This design was run with modified .lib files in place of the original ASAP7 PDK's. Gate delays, capacitances and power were changed (see the excerpt below), so these are not the results of the original ASAP7. The PDK's .lef, .gds and wire RC files are unchanged.

$ cat config.mk
export PLATFORM = asap7
export DESIGN_NAME = seq_detect_n_flat
export DESIGN_NICKNAME = d
export VERILOG_FILES = /design/src/rtl/seq_detect_pkg.sv /design/src/rtl/seq_detect_n_if.sv /design/src/rtl/seq_shift_cmp.sv /design/src/rtl/seq_detect_n.sv /design/src/flat_wrapper.sv
export SDC_FILE = /design/constraint.sdc
export NUM_CORES = 1
export LEC_CHECK = 0
export ABC_CLOCK_PERIOD_IN_PS = 120
export BC_NLDM_LIB_FILES = /design/modified/asap7sc7p5t_AO_RVT_FF_nldm_211120.lib /design/modified/asap7sc7p5t_INVBUF_RVT_FF_nldm_220122.lib /design/modified/asap7sc7p5t_OA_RVT_FF_nldm_211120.lib /design/modified/asap7sc7p5t_SIMPLE_RVT_FF_nldm_211120.lib /design/modified/asap7sc7p5t_SEQ_RVT_FF_nldm_220123.lib
export BUFFER_PORTS_ARGS = -buffer_cell BUFx2_ASAP7_75t_R
export CAP_MARGIN = 20
export CELL_PAD_IN_SITES_DETAIL_PLACEMENT = 0
export CELL_PAD_IN_SITES_GLOBAL_PLACEMENT = 1
export CORE_MARGIN = 1
export CORE_UTILIZATION = 35
export CORNER = BC
export CTS_BUF_LIST = BUFx8_ASAP7_75t_R
export DETAILED_ROUTE_END_ITERATION = 12
export GPL_TIMING_DRIVEN = 1
export PLACE_DENSITY = 0.78
export SLEW_MARGIN = 20
export SYNTH_ARGS = -nofsm -noshare
export SYNTH_HDL_FRONTEND = slang
export SYNTH_SLANG_ARGS = --single-unit
$ cat constraint.sdc
# times in ps, capacitances in fF
create_clock -name clk1 -period 120 [get_ports clk1]
set_clock_uncertainty 10 [all_clocks]
set_input_delay 18 -clock clk1 [delete_from_list [all_inputs] [get_ports clk1]]
set_output_delay 18 -clock clk1 [all_outputs]
set_load 10 [all_outputs]
$ cat src/rtl/seq_detect_pkg.sv
// Shared types and defaults for the serial pattern detector.
package seq_detect_pkg;

    typedef enum logic [1:0] {
        StIdle,
        StAcq,
        StArmed,
        StHit
    } state_e;

    localparam int unsigned DefPatLen   = 3;
    localparam logic [2:0]  DefPatReset = 3'b101;

    // Fill counter must represent 0..len inclusive.
    function automatic int unsigned fill_width(input int unsigned len);
        return $clog2(len + 1);
    endfunction

endpackage

$ cat src/rtl/seq_detect_n_if.sv
// Sample/pattern/match bundle for seq_detect_n; match_count exists only with SEQ_DETECT_CNT_EN.
interface seq_detect_n_if
    import seq_detect_pkg::*;
#(
    parameter int unsigned PAT_LEN = DefPatLen,
    parameter int unsigned CNT_W   = 8
);
    logic               dInew;
    logic               dSnew;
    logic               overlap;
    logic               pat_load;
    logic [PAT_LEN-1:0] pat_in;
    logic               Zout;
`ifdef SEQ_DETECT_CNT_EN
    logic [CNT_W-1:0]   match_count;
`endif

    modport master (
        output dInew,
        output dSnew,
        output overlap,
        output pat_load,
        output pat_in,
`ifdef SEQ_DETECT_CNT_EN
        input  match_count,
`endif
        input  Zout
    );

    modport slave (
        input  dInew,
        input  dSnew,
        input  overlap,
        input  pat_load,
        input  pat_in,
`ifdef SEQ_DETECT_CNT_EN
        output match_count,
`endif
        output Zout
    );

endinterface

$ cat src/rtl/seq_shift_cmp.sv
// History shift register, fill counter and pattern register with the match compare.
module seq_shift_cmp
    import seq_detect_pkg::*;
#(
    parameter int unsigned        PAT_LEN   = DefPatLen,
    parameter logic [PAT_LEN-1:0] PAT_RESET = PAT_LEN'(DefPatReset),
    parameter bit                 GAP_ABORT = 1'b1,
    localparam int unsigned       FillW     = fill_width(PAT_LEN)
) (
    input  logic               clk_i,
    input  logic               clear_i,
    input  logic               sample_i,
    input  logic               din_i,
    input  logic               overlap_i,
    input  logic               load_i,
    input  logic [PAT_LEN-1:0] pat_i,
    output logic               match_o,
    output logic [FillW-1:0]   fill_next_o
);

    localparam logic [FillW-1:0] FillFull = FillW'(PAT_LEN);

    logic [PAT_LEN-1:0] pat_q, pat_d;
    logic [PAT_LEN-1:0] hist_q, hist_d, hist_shift;
    logic [FillW-1:0]   fill_q, fill_d, fill_inc;

    always_comb begin
        pat_d      = pat_q;
        hist_d     = hist_q;
        fill_d     = fill_q;
        match_o    = 1'b0;
        hist_shift = {hist_q[PAT_LEN-2:0], din_i};
        fill_inc   = (fill_q == FillFull) ? fill_q : fill_q + FillW'(1);
        // A load discards any sample presented on the same edge.
        if (load_i) begin
            pat_d  = pat_i;
            fill_d = '0;
        end else if (sample_i) begin
            hist_d  = hist_shift;
            match_o = (fill_inc == FillFull) && (hist_shift == pat_q);
            fill_d  = (match_o && !overlap_i) ? '0 : fill_inc;
        end else if (GAP_ABORT) begin
            fill_d = '0;
        end
    end

    always_ff @(posedge clk_i) begin
        if (clear_i) begin
            pat_q  <= PAT_RESET;
            hist_q <= '0;
            fill_q <= '0;
        end else begin
            pat_q  <= pat_d;
            hist_q <= hist_d;
            fill_q <= fill_d;
        end
    end

    assign fill_next_o = fill_d;

endmodule

$ cat src/rtl/seq_detect_n.sv
// Programmable serial pattern detector with Moore match pulse.
// Define SEQ_DETECT_CNT_EN to add the saturating match_count output.
module seq_detect_n
    import seq_detect_pkg::*;
#(
    parameter int unsigned        PAT_LEN   = DefPatLen,
    parameter logic [PAT_LEN-1:0] PAT_RESET = PAT_LEN'(DefPatReset),
    parameter bit                 GAP_ABORT = 1'b1,
    parameter int unsigned        CNT_W     = 8
) (
    input logic            clk1,
    input logic            clear,
    seq_detect_n_if.slave  bus_io
);

    localparam int unsigned      FillW    = fill_width(PAT_LEN);
    localparam logic [FillW-1:0] FillFull = FillW'(PAT_LEN);

    if (PAT_LEN < 2 || PAT_LEN > 16 || CNT_W < 1) begin : gen_bad_param
        $error("seq_detect_n: PAT_LEN must be 2..16 and CNT_W at least 1");
    end

    state_e           state_q, state_d;
    logic             match;
    logic [FillW-1:0] fill_next;

    seq_shift_cmp #(
        .PAT_LEN  (PAT_LEN),
        .PAT_RESET(PAT_RESET),
        .GAP_ABORT(GAP_ABORT)
    ) u_shift_cmp (
        .clk_i      (clk1),
        .clear_i    (clear),
        .sample_i   (bus_io.dSnew),
        .din_i      (bus_io.dInew),
        .overlap_i  (bus_io.overlap),
        .load_i     (bus_io.pat_load),
        .pat_i      (bus_io.pat_in),
        .match_o    (match),
        .fill_next_o(fill_next)
    );

    // State follows the post-edge fill level; a match overrides it.
    always_comb begin
        state_d = StAcq;
        if (match) begin
            state_d = StHit;
        end else if (fill_next == '0) begin
            state_d = StIdle;
        end else if (fill_next == FillFull) begin
            state_d = StArmed;
        end
    end

    always_ff @(posedge clk1) begin
        if (clear) begin
            state_q <= StIdle;
        end else begin
            state_q <= state_d;
        end
    end

    assign bus_io.Zout = (state_q == StHit);

`ifdef SEQ_DETECT_CNT_EN
    logic [CNT_W-1:0] cnt_q;

    always_ff @(posedge clk1) begin
        if (clear) begin
            cnt_q <= '0;
        end else if (state_d == StHit && cnt_q != '1) begin
            cnt_q <= cnt_q + CNT_W'(1);
        end
    end

    assign bus_io.match_count = cnt_q;
`endif

endmodule
$ cat src/flat_wrapper.sv
// flat-port wrapper written by rule: the top's interface ports become plain ports
module seq_detect_n_flat import seq_detect_pkg::*;
#(
    parameter int unsigned        PAT_LEN   = DefPatLen,
    parameter logic [PAT_LEN-1:0] PAT_RESET = PAT_LEN'(DefPatReset),
    parameter bit                 GAP_ABORT = 1'b1,
    parameter int unsigned        CNT_W     = 8
)
  (clk1, clear, bus_io_dInew, bus_io_dSnew, bus_io_overlap, bus_io_pat_load, bus_io_pat_in, bus_io_Zout);
  seq_detect_n_if #(.PAT_LEN(PAT_LEN), .CNT_W(CNT_W)) bus_io_i ();
  input logic clk1;
  input logic clear;
  input wire logic [$bits(bus_io_i.dInew)-1:0] bus_io_dInew;
  input wire logic [$bits(bus_io_i.dSnew)-1:0] bus_io_dSnew;
  input wire logic [$bits(bus_io_i.overlap)-1:0] bus_io_overlap;
  input wire logic [$bits(bus_io_i.pat_load)-1:0] bus_io_pat_load;
  input wire logic [$bits(bus_io_i.pat_in)-1:0] bus_io_pat_in;
  output wire logic [$bits(bus_io_i.Zout)-1:0] bus_io_Zout;
  assign bus_io_i.dInew = bus_io_dInew;
  assign bus_io_i.dSnew = bus_io_dSnew;
  assign bus_io_i.overlap = bus_io_overlap;
  assign bus_io_i.pat_load = bus_io_pat_load;
  assign bus_io_i.pat_in = bus_io_pat_in;
  assign bus_io_Zout = bus_io_i.Zout;
  seq_detect_n #(.PAT_LEN(PAT_LEN), .PAT_RESET(PAT_RESET), .GAP_ABORT(GAP_ABORT), .CNT_W(CNT_W)) u_core (.clk1(clk1), .clear(clear), .bus_io(bus_io_i));
endmodule
$ cat asap7_excerpts/config.mk
# From asap7/config.mk (excerpt)
# A value set with ?= is a default, which the design's own settings replace.
export DONT_USE_CELLS          = *x1p*_ASAP7* *xp*_ASAP7*
export DONT_USE_CELLS          += SDF* ICG*
export MIN_ROUTING_LAYER       ?= M2
export MIN_CLK_ROUTING_LAYER   ?= M4
export MAX_ROUTING_LAYER       ?= M7
$ cat asap7_excerpts/tech.lef
# From asap7/lef/asap7_tech_1x_201209.lef (excerpt)
LAYER M1
  TYPE ROUTING ;
  DIRECTION VERTICAL ;
  PITCH 0.036 ;
  WIDTH 0.018 ;
END M1
LAYER M2
  TYPE ROUTING ;
  DIRECTION HORIZONTAL ;
  WIDTH 0.018 ;
  PITCH 0.045 0.036 ;
END M2
LAYER M3
  TYPE ROUTING ;
  DIRECTION VERTICAL ;
  PITCH 0.036 ;
  WIDTH 0.018 ;
END M3
LAYER M4
  TYPE ROUTING ;
  DIRECTION HORIZONTAL ;
  PITCH 0.048 ;
  WIDTH 0.024 ;
END M4
LAYER M5
  TYPE ROUTING ;
  DIRECTION VERTICAL ;
  PITCH 0.048 ;
  WIDTH 0.024 ;
END M5
LAYER M6
  TYPE ROUTING ;
  DIRECTION HORIZONTAL ;
  PITCH 0.064 ;
  WIDTH 0.032 ;
END M6
LAYER M7
  TYPE ROUTING ;
  DIRECTION VERTICAL ;
  PITCH 0.064 ;
  WIDTH 0.032 ;
  TYPE ROUTING ;
  DIRECTION VERTICAL ;
END M7
# From asap7/lef/asap7sc7p5t_28_R_1x_220121a.lef (excerpt)
SITE asap7sc7p5t
  CLASS CORE ;
  SIZE 0.054 BY 0.270 ;
END asap7sc7p5t
$ cat asap7_excerpts/setRC.tcl
# From asap7/setRC.tcl (excerpt)
# kohm/um and fF/um, for estimates until the routed wires are extracted.
set_layer_rc -layer M2 -resistance 4.62311E-02 -capacitance 1.84542E-01
set_layer_rc -layer M3 -resistance 3.63251E-02 -capacitance 1.53955E-01
set_layer_rc -layer M4 -resistance 2.03083E-02 -capacitance 1.89434E-01
set_layer_rc -layer M5 -resistance 1.93005E-02 -capacitance 1.71593E-01
set_layer_rc -layer M6 -resistance 1.18619E-02 -capacitance 1.76146E-01
set_layer_rc -layer M7 -resistance 1.25311E-02 -capacitance 1.47030E-01
set_wire_rc -signal -resistance 3.23151E-02 -capacitance 1.73323E-01
set_wire_rc -clock -resistance 5.13971E-02 -capacitance 1.44549E-01
$ cat asap7_excerpts/modified/cells.lib
/* Modified .lib (not the original ASAP7 values) */
/* An excerpt, not the whole library; the values are the modified ones that the flow read. Cells:
   for some kinds of gate, the type with the most total area after synthesis. It also covers part of
   the worst setup path after layout. Some of that path's arcs have their delay table, with only the
   index points near the path's slews and loads. Of an arc's conditions, only those that set its
   delay on the path are kept. Further tables are examples, with their first few index points only.
   Units and nominal conditions, the same in each file, are given once. Other cells, attributes and
   tables are omitted. */
/* /design/modified/asap7sc7p5t_AO_RVT_FF_nldm_211120.lib (modified) */
library (asap7sc7p5t_AO_RVT_FF_nldm_211120) {
  delay_model : table_lookup;
  capacitive_load_unit (1,ff);
  leakage_power_unit : "1pW";
  time_unit : "1ps";
  voltage_unit : "1V";
  nom_voltage : 0.77;
  lu_table_template (delay_template_7x7_x1) {
    variable_1 : input_net_transition;
    variable_2 : total_output_net_capacitance;
  }
  power_lut_template (power_template_7x7_x1) {
    variable_1 : input_transition_time;
    variable_2 : total_output_net_capacitance;
  }
  cell (AO21x1_ASAP7_75t_R) {
    area : 0.08748;
    leakage_power () {
      value : 78.7345;
    }
    pin (Y) {
      direction : output;
      function : "(A1 * A2) + (B)";
      timing () {
        related_pin : "A1";
        timing_sense : positive_unate;
        timing_type : combinational;
        cell_rise (delay_template_7x7_x1) {
          index_1 ("5, 10");
          index_2 ("0.72, 1.44");
          values ( \
            "9.72135, 11.5147", \
            "10.4135, 12.2098" \
          );
        }
      }
      internal_power () {
        related_pin : "B";
        when : "(!A1 * !A2)";
        rise_power (power_template_7x7_x1) {
          index_1 ("5, 10");
          index_2 ("0.72, 1.44");
          values ( \
            "0.0772291, 0.0808623", \
            "0.0735208, 0.0765105" \
          );
        }
      }
    }
    pin (A1) {
      direction : input;
      capacitance : 0.601408;
    }
    pin (A2) {
      direction : input;
      capacitance : 0.615148;
    }
    pin (B) {
      direction : input;
      capacitance : 0.615429;
    }
  }
}
/* /design/modified/asap7sc7p5t_INVBUF_RVT_FF_nldm_220122.lib (modified) */
library (asap7sc7p5t_INVBUF_RVT_FF_nldm_211120) {
  lu_table_template (delay_template_7x7_x1) {
    variable_1 : input_net_transition;
    variable_2 : total_output_net_capacitance;
  }
  cell (BUFx3_ASAP7_75t_R) {
    area : 0.08748;
    leakage_power () {
      value : 225.704;
    }
    pin (Y) {
      direction : output;
      function : "A";
      timing () {
        related_pin : "A";
        timing_sense : positive_unate;
        timing_type : combinational;
        cell_rise (delay_template_7x7_x1) {
          index_1 ("5, 10, 20");
          index_2 ("1.44, 2.88");
          values ( \
            "8.11937, 9.28949", \
            "9.18946, 10.3443", \
            "11.0778, 12.2465" \
          );
        }
      }
    }
    pin (A) {
      direction : input;
      capacitance : 0.589486;
    }
  }
  cell (INVx1_ASAP7_75t_R) {
    area : 0.04374;
    leakage_power () {
      value : 39.4656;
    }
    pin (Y) {
      direction : output;
      function : "!A";
      timing () {
        related_pin : "A";
        timing_sense : negative_unate;
        timing_type : combinational;
        cell_rise (delay_template_7x7_x1) {
          index_1 ("5, 10, 20");
          index_2 ("0.72, 1.44, 2.88");
          values ( \
            "4.83918, 6.67921, 10.2823", \
            "6.21629, 8.24607, 11.8329", \
            "8.16516, 10.8613, 15.1098" \
          );
        }
      }
    }
    pin (A) {
      direction : input;
      capacitance : 0.656367;
    }
  }
}
/* /design/modified/asap7sc7p5t_OA_RVT_FF_nldm_211120.lib (modified) */
library (asap7sc7p5t_OA_RVT_FF_nldm_211120) {
  lu_table_template (delay_template_7x7_x1) {
    variable_1 : input_net_transition;
    variable_2 : total_output_net_capacitance;
  }
  power_lut_template (power_template_7x7_x1) {
    variable_1 : input_transition_time;
    variable_2 : total_output_net_capacitance;
  }
  cell (OA211x2_ASAP7_75t_R) {
    area : 0.11664;
    leakage_power () {
      value : 114.265;
    }
    pin (Y) {
      direction : output;
      function : "(A1 * B * C) + (A2 * B * C)";
      timing () {
        related_pin : "B";
        timing_sense : positive_unate;
        timing_type : combinational;
        when : "(A1 * A2 * C)";
        cell_fall (delay_template_7x7_x1) {
          index_1 ("5, 10, 20");
          index_2 ("1.44, 2.88, 5.76");
          values ( \
            "18.9225, 21.0529, 24.4369", \
            "20.0943, 22.2223, 25.6141", \
            "22.4088, 24.5398, 27.933" \
          );
        }
      }
      internal_power () {
        related_pin : "C";
        when : "(!A1 * A2 * B)";
        rise_power (power_template_7x7_x1) {
          index_1 ("5, 10");
          index_2 ("1.44, 2.88, 5.76");
          values ( \
            "0.128192, 0.131543, 0.136701", \
            "0.127003, 0.130241, 0.135443" \
          );
        }
      }
    }
    pin (A1) {
      direction : input;
      capacitance : 0.519519;
    }
    pin (A2) {
      direction : input;
      capacitance : 0.547602;
    }
    pin (B) {
      direction : input;
      capacitance : 0.419536;
    }
    pin (C) {
      direction : input;
      capacitance : 0.429371;
    }
  }
}
/* /design/modified/asap7sc7p5t_SIMPLE_RVT_FF_nldm_211120.lib (modified) */
library (asap7sc7p5t_SIMPLE_RVT_FF_nldm_250407) {
  lu_table_template (delay_template_7x7) {
    variable_1 : input_net_transition;
    variable_2 : total_output_net_capacitance;
  }
  cell (AND3x1_ASAP7_75t_R) {
    area : 0.08748;
    cell_leakage_power : 91.5649;
    leakage_power () {
      value : 91.5649;
    }
    pin (Y) {
      direction : output;
      function : "(A * B * C)";
      timing () {
        related_pin : "A";
        timing_sense : positive_unate;
        timing_type : combinational;
        cell_rise (delay_template_7x7) {
          index_1 ("5, 10, 20");
          index_2 ("0.72, 1.44, 2.88");
          values ( \
            "18.2792, 21.2501, 26.3229", \
            "19.7365, 22.6908, 27.7558", \
            "22.6251, 25.5949, 30.6759" \
          );
        }
      }
    }
    pin (A) {
      direction : input;
      capacitance : 0.58799;
    }
    pin (B) {
      direction : input;
      capacitance : 0.551202;
    }
    pin (C) {
      direction : input;
      capacitance : 0.580875;
    }
  }
  cell (NAND2x1_ASAP7_75t_R) {
    area : 0.08748;
    cell_leakage_power : 121.218;
    leakage_power () {
      value : 121.218;
    }
    pin (Y) {
      direction : output;
      function : "(!A) + (!B)";
      timing () {
        related_pin : "A";
        timing_sense : negative_unate;
        timing_type : combinational;
        cell_rise (delay_template_7x7) {
          index_1 ("5, 10, 20");
          index_2 ("0.72, 1.44");
          values ( \
            "4.65296, 5.85432", \
            "5.63639, 6.84492", \
            "7.37658, 8.81454" \
          );
        }
      }
    }
    pin (A) {
      direction : input;
      capacitance : 1.25162;
    }
    pin (B) {
      direction : input;
      capacitance : 1.25344;
    }
  }
  cell (NOR2x1_ASAP7_75t_R) {
    area : 0.08748;
    cell_leakage_power : 42.6618;
    leakage_power () {
      value : 42.6618;
    }
    pin (Y) {
      direction : output;
      function : "(!A * !B)";
      timing () {
        related_pin : "A";
        timing_sense : negative_unate;
        timing_type : combinational;
        cell_rise (delay_template_7x7) {
          index_1 ("5, 10");
          index_2 ("0.72, 1.44");
          values ( \
            "4.59917, 5.87965", \
            "5.42528, 6.74663" \
          );
        }
      }
    }
    pin (A) {
      direction : input;
      capacitance : 0.980496;
    }
    pin (B) {
      direction : input;
      capacitance : 0.993771;
    }
  }
  cell (OR3x1_ASAP7_75t_R) {
    area : 0.08748;
    cell_leakage_power : 117.947;
    leakage_power () {
      value : 117.947;
    }
    pin (Y) {
      direction : output;
      function : "(A) + (B) + (C)";
    }
    pin (A) {
      direction : input;
      capacitance : 0.725601;
    }
    pin (B) {
      direction : input;
      capacitance : 0.680638;
    }
    pin (C) {
      direction : input;
      capacitance : 0.717357;
    }
  }
  cell (OR5x1_ASAP7_75t_R) {
    area : 0.11664;
    pin (Y) {
      direction : output;
      function : "(A) + (B) + (C) + (D) + (E)";
      timing () {
        related_pin : "D";
        timing_sense : positive_unate;
        timing_type : combinational;
        cell_fall (delay_template_7x7) {
          index_1 ("5, 10");
          index_2 ("0.72, 1.44");
          values ( \
            "28.8443, 31.7969", \
            "29.7124, 32.6666" \
          );
        }
      }
    }
    pin (A) {
      direction : input;
      capacitance : 0.629747;
    }
    pin (B) {
      direction : input;
      capacitance : 0.579951;
    }
    pin (C) {
      direction : input;
      capacitance : 0.577726;
    }
    pin (D) {
      direction : input;
      capacitance : 0.578177;
    }
    pin (E) {
      direction : input;
      capacitance : 0.62343;
    }
  }
  cell (XNOR2x1_ASAP7_75t_R) {
    area : 0.17496;
    cell_leakage_power : 280.185;
    leakage_power () {
      value : 280.185;
    }
    pin (Y) {
      direction : output;
      function : "(A * B) + (!A * !B)";
    }
    pin (A) {
      direction : input;
      capacitance : 1.6476;
    }
    pin (B) {
      direction : input;
      capacitance : 1.66526;
    }
  }
  cell (XOR2x2_ASAP7_75t_R) {
    area : 0.16038;
    pin (Y) {
      direction : output;
      function : "(A * !B) + (!A * B)";
      timing () {
        related_pin : "A";
        timing_sense : non_unate;
        timing_type : combinational;
        cell_fall (delay_template_7x7) {
          index_1 ("10, 20");
          index_2 ("1.44, 2.88");
          values ( \
            "13.9964, 15.7734", \
            "16.1948, 17.9624" \
          );
        }
      }
    }
    pin (A) {
      direction : input;
      capacitance : 0.975909;
    }
    pin (B) {
      direction : input;
      capacitance : 1.06011;
    }
  }
}
/* /design/modified/asap7sc7p5t_SEQ_RVT_FF_nldm_220123.lib (modified) */
library (asap7sc7p5t_SEQ_RVT_FF_nldm_220123) {
  lu_table_template (delay_template_7x7) {
    variable_1 : input_net_transition;
    variable_2 : total_output_net_capacitance;
  }
  power_lut_template (passive_power_template_7x1) {
    variable_1 : input_transition_time;
  }
  cell (DFFHQNx1_ASAP7_75t_R) {
    area : 0.2916;
    leakage_power () {
      value : 292.354;
    }
    pin (QN) {
      direction : output;
      function : "IQN";
      timing () {
        related_pin : "CLK";
        timing_sense : non_unate;
        timing_type : rising_edge;
        cell_rise (delay_template_7x7) {
          index_1 ("5, 10, 20");
          index_2 ("1.44, 2.88");
          values ( \
            "36.7153, 42.1076", \
            "38.2331, 43.6315", \
            "40.8128, 46.204" \
          );
        }
      }
    }
    pin (CLK) {
      direction : input;
      capacitance : 0.428048;
      internal_power () {
        when : "(!D * !QN)";
        fall_power (passive_power_template_7x1) {
          index_1 ("5, 10, 20");
          values ( \
            "0.364969, 0.362023, 0.359401" \
          );
        }
      }
    }
    pin (D) {
      direction : input;
      capacitance : 0.509507;
    }
    ff (IQN,IQNN) {
      clocked_on : "CLK";
      next_state : "!D";
    }
  }
}
The following results are with the modified .lib, not the original.
The excerpt's cells in the synthesized netlist
{"cell_type": "DFFHQNx1", "count": 9, "total_area_um2": 2.624}
{"cell_type": "OA211x2", "count": 3, "total_area_um2": 0.350}
{"cell_type": "AO21x1", "count": 3, "total_area_um2": 0.262}
{"cell_type": "NAND2x1", "count": 3, "total_area_um2": 0.262}
{"cell_type": "OR3x1", "count": 3, "total_area_um2": 0.262}
{"cell_type": "INVx1", "count": 5, "total_area_um2": 0.219}
{"cell_type": "AND3x1", "count": 2, "total_area_um2": 0.175}
{"cell_type": "XNOR2x1", "count": 1, "total_area_um2": 0.175}
{"cell_type": "XOR2x2", "count": 1, "total_area_um2": 0.160}
{"cell_type": "OR5x1", "count": 1, "total_area_um2": 0.117}
{"cell_type": "BUFx3", "count": 1, "total_area_um2": 0.087}
{"cell_type": "NOR2x1", "count": 1, "total_area_um2": 0.087}
{"cell_type": "types not in the excerpt (8)", "count": 10, "total_area_um2": 1.064}
{"cell_type": "total", "count": 43, "total_area_um2": 5.847}

Worst setup path after layout, arc by arc
With extracted wires. A load is pins plus wire; the timer also models wire resistance, so a delay can differ from the table's value at that load.
{"block": "layout_launch", "path_kind": "reg-to-reg", "launch_clock_arrival_ps": 21.6}
{"cell_type": "DFFHQNx1", "pins": "CLK -> QN", "edge_in_out": "rise -> rise", "input_wire_delay_ps": 0.0, "in_slew_ps": 5.5, "load_cap_fF": 1.74, "cell_delay_ps": 37.9, "out_arrival_ps": 59.5}
{"cell_type": "XOR2x2", "pins": "A -> Y", "edge_in_out": "rise -> fall", "input_wire_delay_ps": 0.2, "in_slew_ps": 19.1, "load_cap_fF": 1.57, "cell_delay_ps": 16.1, "out_arrival_ps": 75.8}
{"cell_type": "OR5x1", "pins": "D -> Y", "edge_in_out": "fall -> fall", "input_wire_delay_ps": 0.1, "in_slew_ps": 6.1, "load_cap_fF": 0.96, "cell_delay_ps": 30.0, "out_arrival_ps": 105.9}
{"cell_type": "OA211x2", "pins": "B -> Y", "edge_in_out": "fall -> fall", "input_wire_delay_ps": 0.0, "in_slew_ps": 11.6, "load_cap_fF": 0.54, "cell_delay_ps": 19.1, "out_arrival_ps": 125.0}
{"block": "layout_path_end", "arrival_ps": 125.1, "required_ps": 126.8, "path_slack_ps": 1.7}

The following results are with the modified .lib, not the original.
==> flow_metrics.tcl <==
set metrics [dict create \
    run_status "finished clean" \
    synth_ff_type "DFFHQNx1_ASAP7_75t_R" \
    finish.net_count 72 \
    max_freq_mhz 8450 \
    antenna_cells_inserted 0 \
    grt_setup_unrepaired "no" \
    via_count_of_the_first_global_routing_pass 399 \
    route.final.wire_length_um 91 \
    timing.reg2reg.worst_path_depth 3 \
    clk_root_buffer_cell "BUFx8_ASAP7_75t_R" \
    post_synth_inst_count 43 \
    maxCapViolations 0 \
    cts_made_buffers 3 \
    postSynthNetCount 52 \
    synth-seq-area-share_pct 44.9 \
    postCtsSetupBuffers 0 \
    hold_path.class "input pin to flip-flop" \
    final-setup-viol-count 0 \
    powerDensity_nw_per_um2 24600 \
    yosysMostFrequentCell "DFFHQNx1_ASAP7_75t_R" \
    crit_required_ps 127 \
    detailedRoute.firstIterationViolations 14 \
    synth_fa_ha_area_share_pct 0 \
    cts.clk_slew.worst_paths_ps 6 \
    arr_time_crit_path_ps 125 \
    setup.worst_path.start_class "flip-flop" \
    async_reset_ff_share_pct 0 \
    syn-cell-area_um2 5.85 \
    die-area_um2 37.1 \
    detail_route.wirelength.m2_um 35 \
    htree_levels 1 \
    average_wire_per_standard_cell_um 1.01 \
    chip_height_um 6.09 \
    post_synth_main_area_contributors "DFFHQNx1_ASAP7_75t_R 45%, OA211x2_ASAP7_75t_R 6.0%, AO21x1_ASAP7_75t_R 4.5%" \
    floorplan.core_area_um2 15.3 \
    clkLatencyLatePin_ps 22 \
    tritoncts "done" \
    wire_length_on_m4_um 8 \
    post-dp-hpwl_um 74.3 \
    finalInstanceArea_um2 8.38 \
    route.detailed.vias_per_inst 4.59 \
    grt_overflow 0 \
    globalRouteTotalUtil_pct 3.84 \
    synth.top_cell.area_share_pct 44.9 \
    yosysTopAreaCell "DFFHQNx1_ASAP7_75t_R" \
    synth_xor_xnor_area_share_pct 8.73 \
    kind_of_critical_path "flip-flop to flip-flop" \
    fillerInstances 84 \
    synth_comb_area_leader "simple AND/OR/NAND/NOR gates" \
    gp_congestion 0.469 \
    design.portCount 10 \
    tightestPinTransition_ps 25.3 \
    timing.critical_path.fanout_max 2 \
    synth_compound_area_share_pct 16.5 \
    drt_first_pass_iters 2 \
    chipWidth_um 6.09 \
    syn_avg_cell_area_um2 0.136 \
    report.final.slew_viol_count 0 \
    number_of_clock_sinks_seen_by_cts 9 \
    grt_first_pass_wirelength_um 156 \
    pin_count_of_the_biggest_net_entering_global_routing 8 \
    distinct_cell_type_count_after_synthesis 20 \
    fin_hold_ws_ps 0.0166 \
    initial_utilization_pct 38.2 \
    yosys_register_bits 9 \
    post-route-min-period_ps 118 \
    synth.cells.most_frequent "9 x DFFHQNx1_ASAP7_75t_R, 5 x INVx1_ASAP7_75t_R" \
    synth_simple_gate_area_share_pct 22.4 \
    areaGrowthSynthToFinish_pct 43.4 \
    ys.warnings.count 1 \
    place_area_um2 7.60 \
    reg2reg_slack_ps 2 \
    fraction_of_layout_cells_with_a_size_suffix_above_1_pct 45.2 \
    min_delay_path_depth 3 \
    critical_path.endpoint_type "flip-flop" \
    route.detailed.drc 0 \
    timing.max_slew.rel_slack_pct 92.1 \
    final_min_period_over_clock_period_pct 98.6 \
    finalHoldViolCount 0 \
    place.port_buffers 9 \
    final_antenna_net_count 0 \
    dr_total_vias 413 \
    core.rowCount 14 \
    m3_wirelength_um 42 \
    vdd_drop_max_uv 4730 \
    power.static_leakage_uw 0.00857 \
    maximum_buffer_depth_of_the_clock_tree 2 \
]
==> critical path: stages, from the launching register on <==
cell and delay, ps:
DFFHQNx1_ASAP7_75t_R 38, XOR2x2_ASAP7_75t_R 16, OR5x1_ASAP7_75t_R 30, OA211x2_ASAP7_75t_R 19
==> what timing repair did <==
| item | 4_1_cts | 5_1_grt |
|---|---|---|
| hold endpoints to repair | 4 | 0 |
| gates resized for setup | 0 | 0 |
| hold buffers | 3 | 0 |
| setup endpoints to repair | 0 | 0 |
==> path summary, 6_finish.rpt <==
kind,from,end
max,u_core.u_shift_cmp.hist_q[1],u_core.u_shift_cmp.fill_q[1]
min,bus_io_dSnew,u_core.u_shift_cmp.hist_q[1]
max reg2reg,u_core.u_shift_cmp.hist_q[1],u_core.u_shift_cmp.fill_q[1]
min reg2reg,u_core.u_shift_cmp.fill_q[0],u_core.u_shift_cmp.fill_q[0]
==> registers in the layout, indices dropped and copies added (netlist names) <==
name                       flops
u_core.u_shift_cmp.pat_q       3
u_core.state_q                 2
u_core.u_shift_cmp.fill_q      2
u_core.u_shift_cmp.hist_q      2
==> report_power, final <==
part	leakage, uW	internal [uW]	switching [uW]
clock	0.000810	72.2	39.6
combinational	0.00502	14.8	16.3
sequential	0.00273	60.0	3.41
total	0.00857	147	59.2
==> placed cells by master, fill, tap and decap left out, types with 3 or more instances in the layout <==
master	instances
NAND2x1_ASAP7_75t_R	3
BUFx3_ASAP7_75t_R	5
OA211x2_ASAP7_75t_R	3
OR3x1_ASAP7_75t_R	3
DFFHQNx1_ASAP7_75t_R	9
BUFx2_ASAP7_75t_R	12
AO21x1_ASAP7_75t_R	3
BUFx8_ASAP7_75t_R	3
INVx1_ASAP7_75t_R	6
==> per-layer routing <==
metal  up-vias  global-route usage (%)  part of all wire [%]
M7           -                       0                     0
M6           0                       0                     0
M5           0                    3.40                   5.5
M4           7                    3.19                   8.8
M3          18                    6.26                    46
M2         210                    6.56                    38
M1         178                       -                     -
==> through the flow <==
stage / setup WS (ps) / std cells / total power [uW] / setup TNS [ps] / util, %
floorplan: -1.58 / 43 / 84.4 / -3.59 / -
global placement: 2.50 / 83 / 93.7 / 0 / 49.6
detailed placement: 1.43 / 83 / 94.0 / 0 / 49.6
CTS: 2.09 / 90 / 207 / 0 / 54.8
global route: 0.610 / 90 / 215 / 0 / 54.8
finish: 1.68 / 90 / 206 / 0 / 54.8
==> cell type report <==
type,instances,area (um^2),share of cell area (%)
repair buffers,17,1.31,15.7
clock buffers,3,0.525,6.26
flip-flops and latches,9,2.62,31.3
inverters,6,0.277,3.30
clock inverters,1,0.0437,0.522
well taps,28,0.816,9.74
multi-input cells,26,2.78,33.2
==> logic make-up (layout without fill, tap and decap cells) <==
kind of cell / after synthesis / in the layout
AO/OA/AOI/OAI: 9 / 9
XOR/XNOR: 3 / 3
buffers and inverters: 8 / 27
flip-flops: 9 / 9
AND/OR/NAND/NOR: 14 / 14
(Power assumes the default switching activity.)
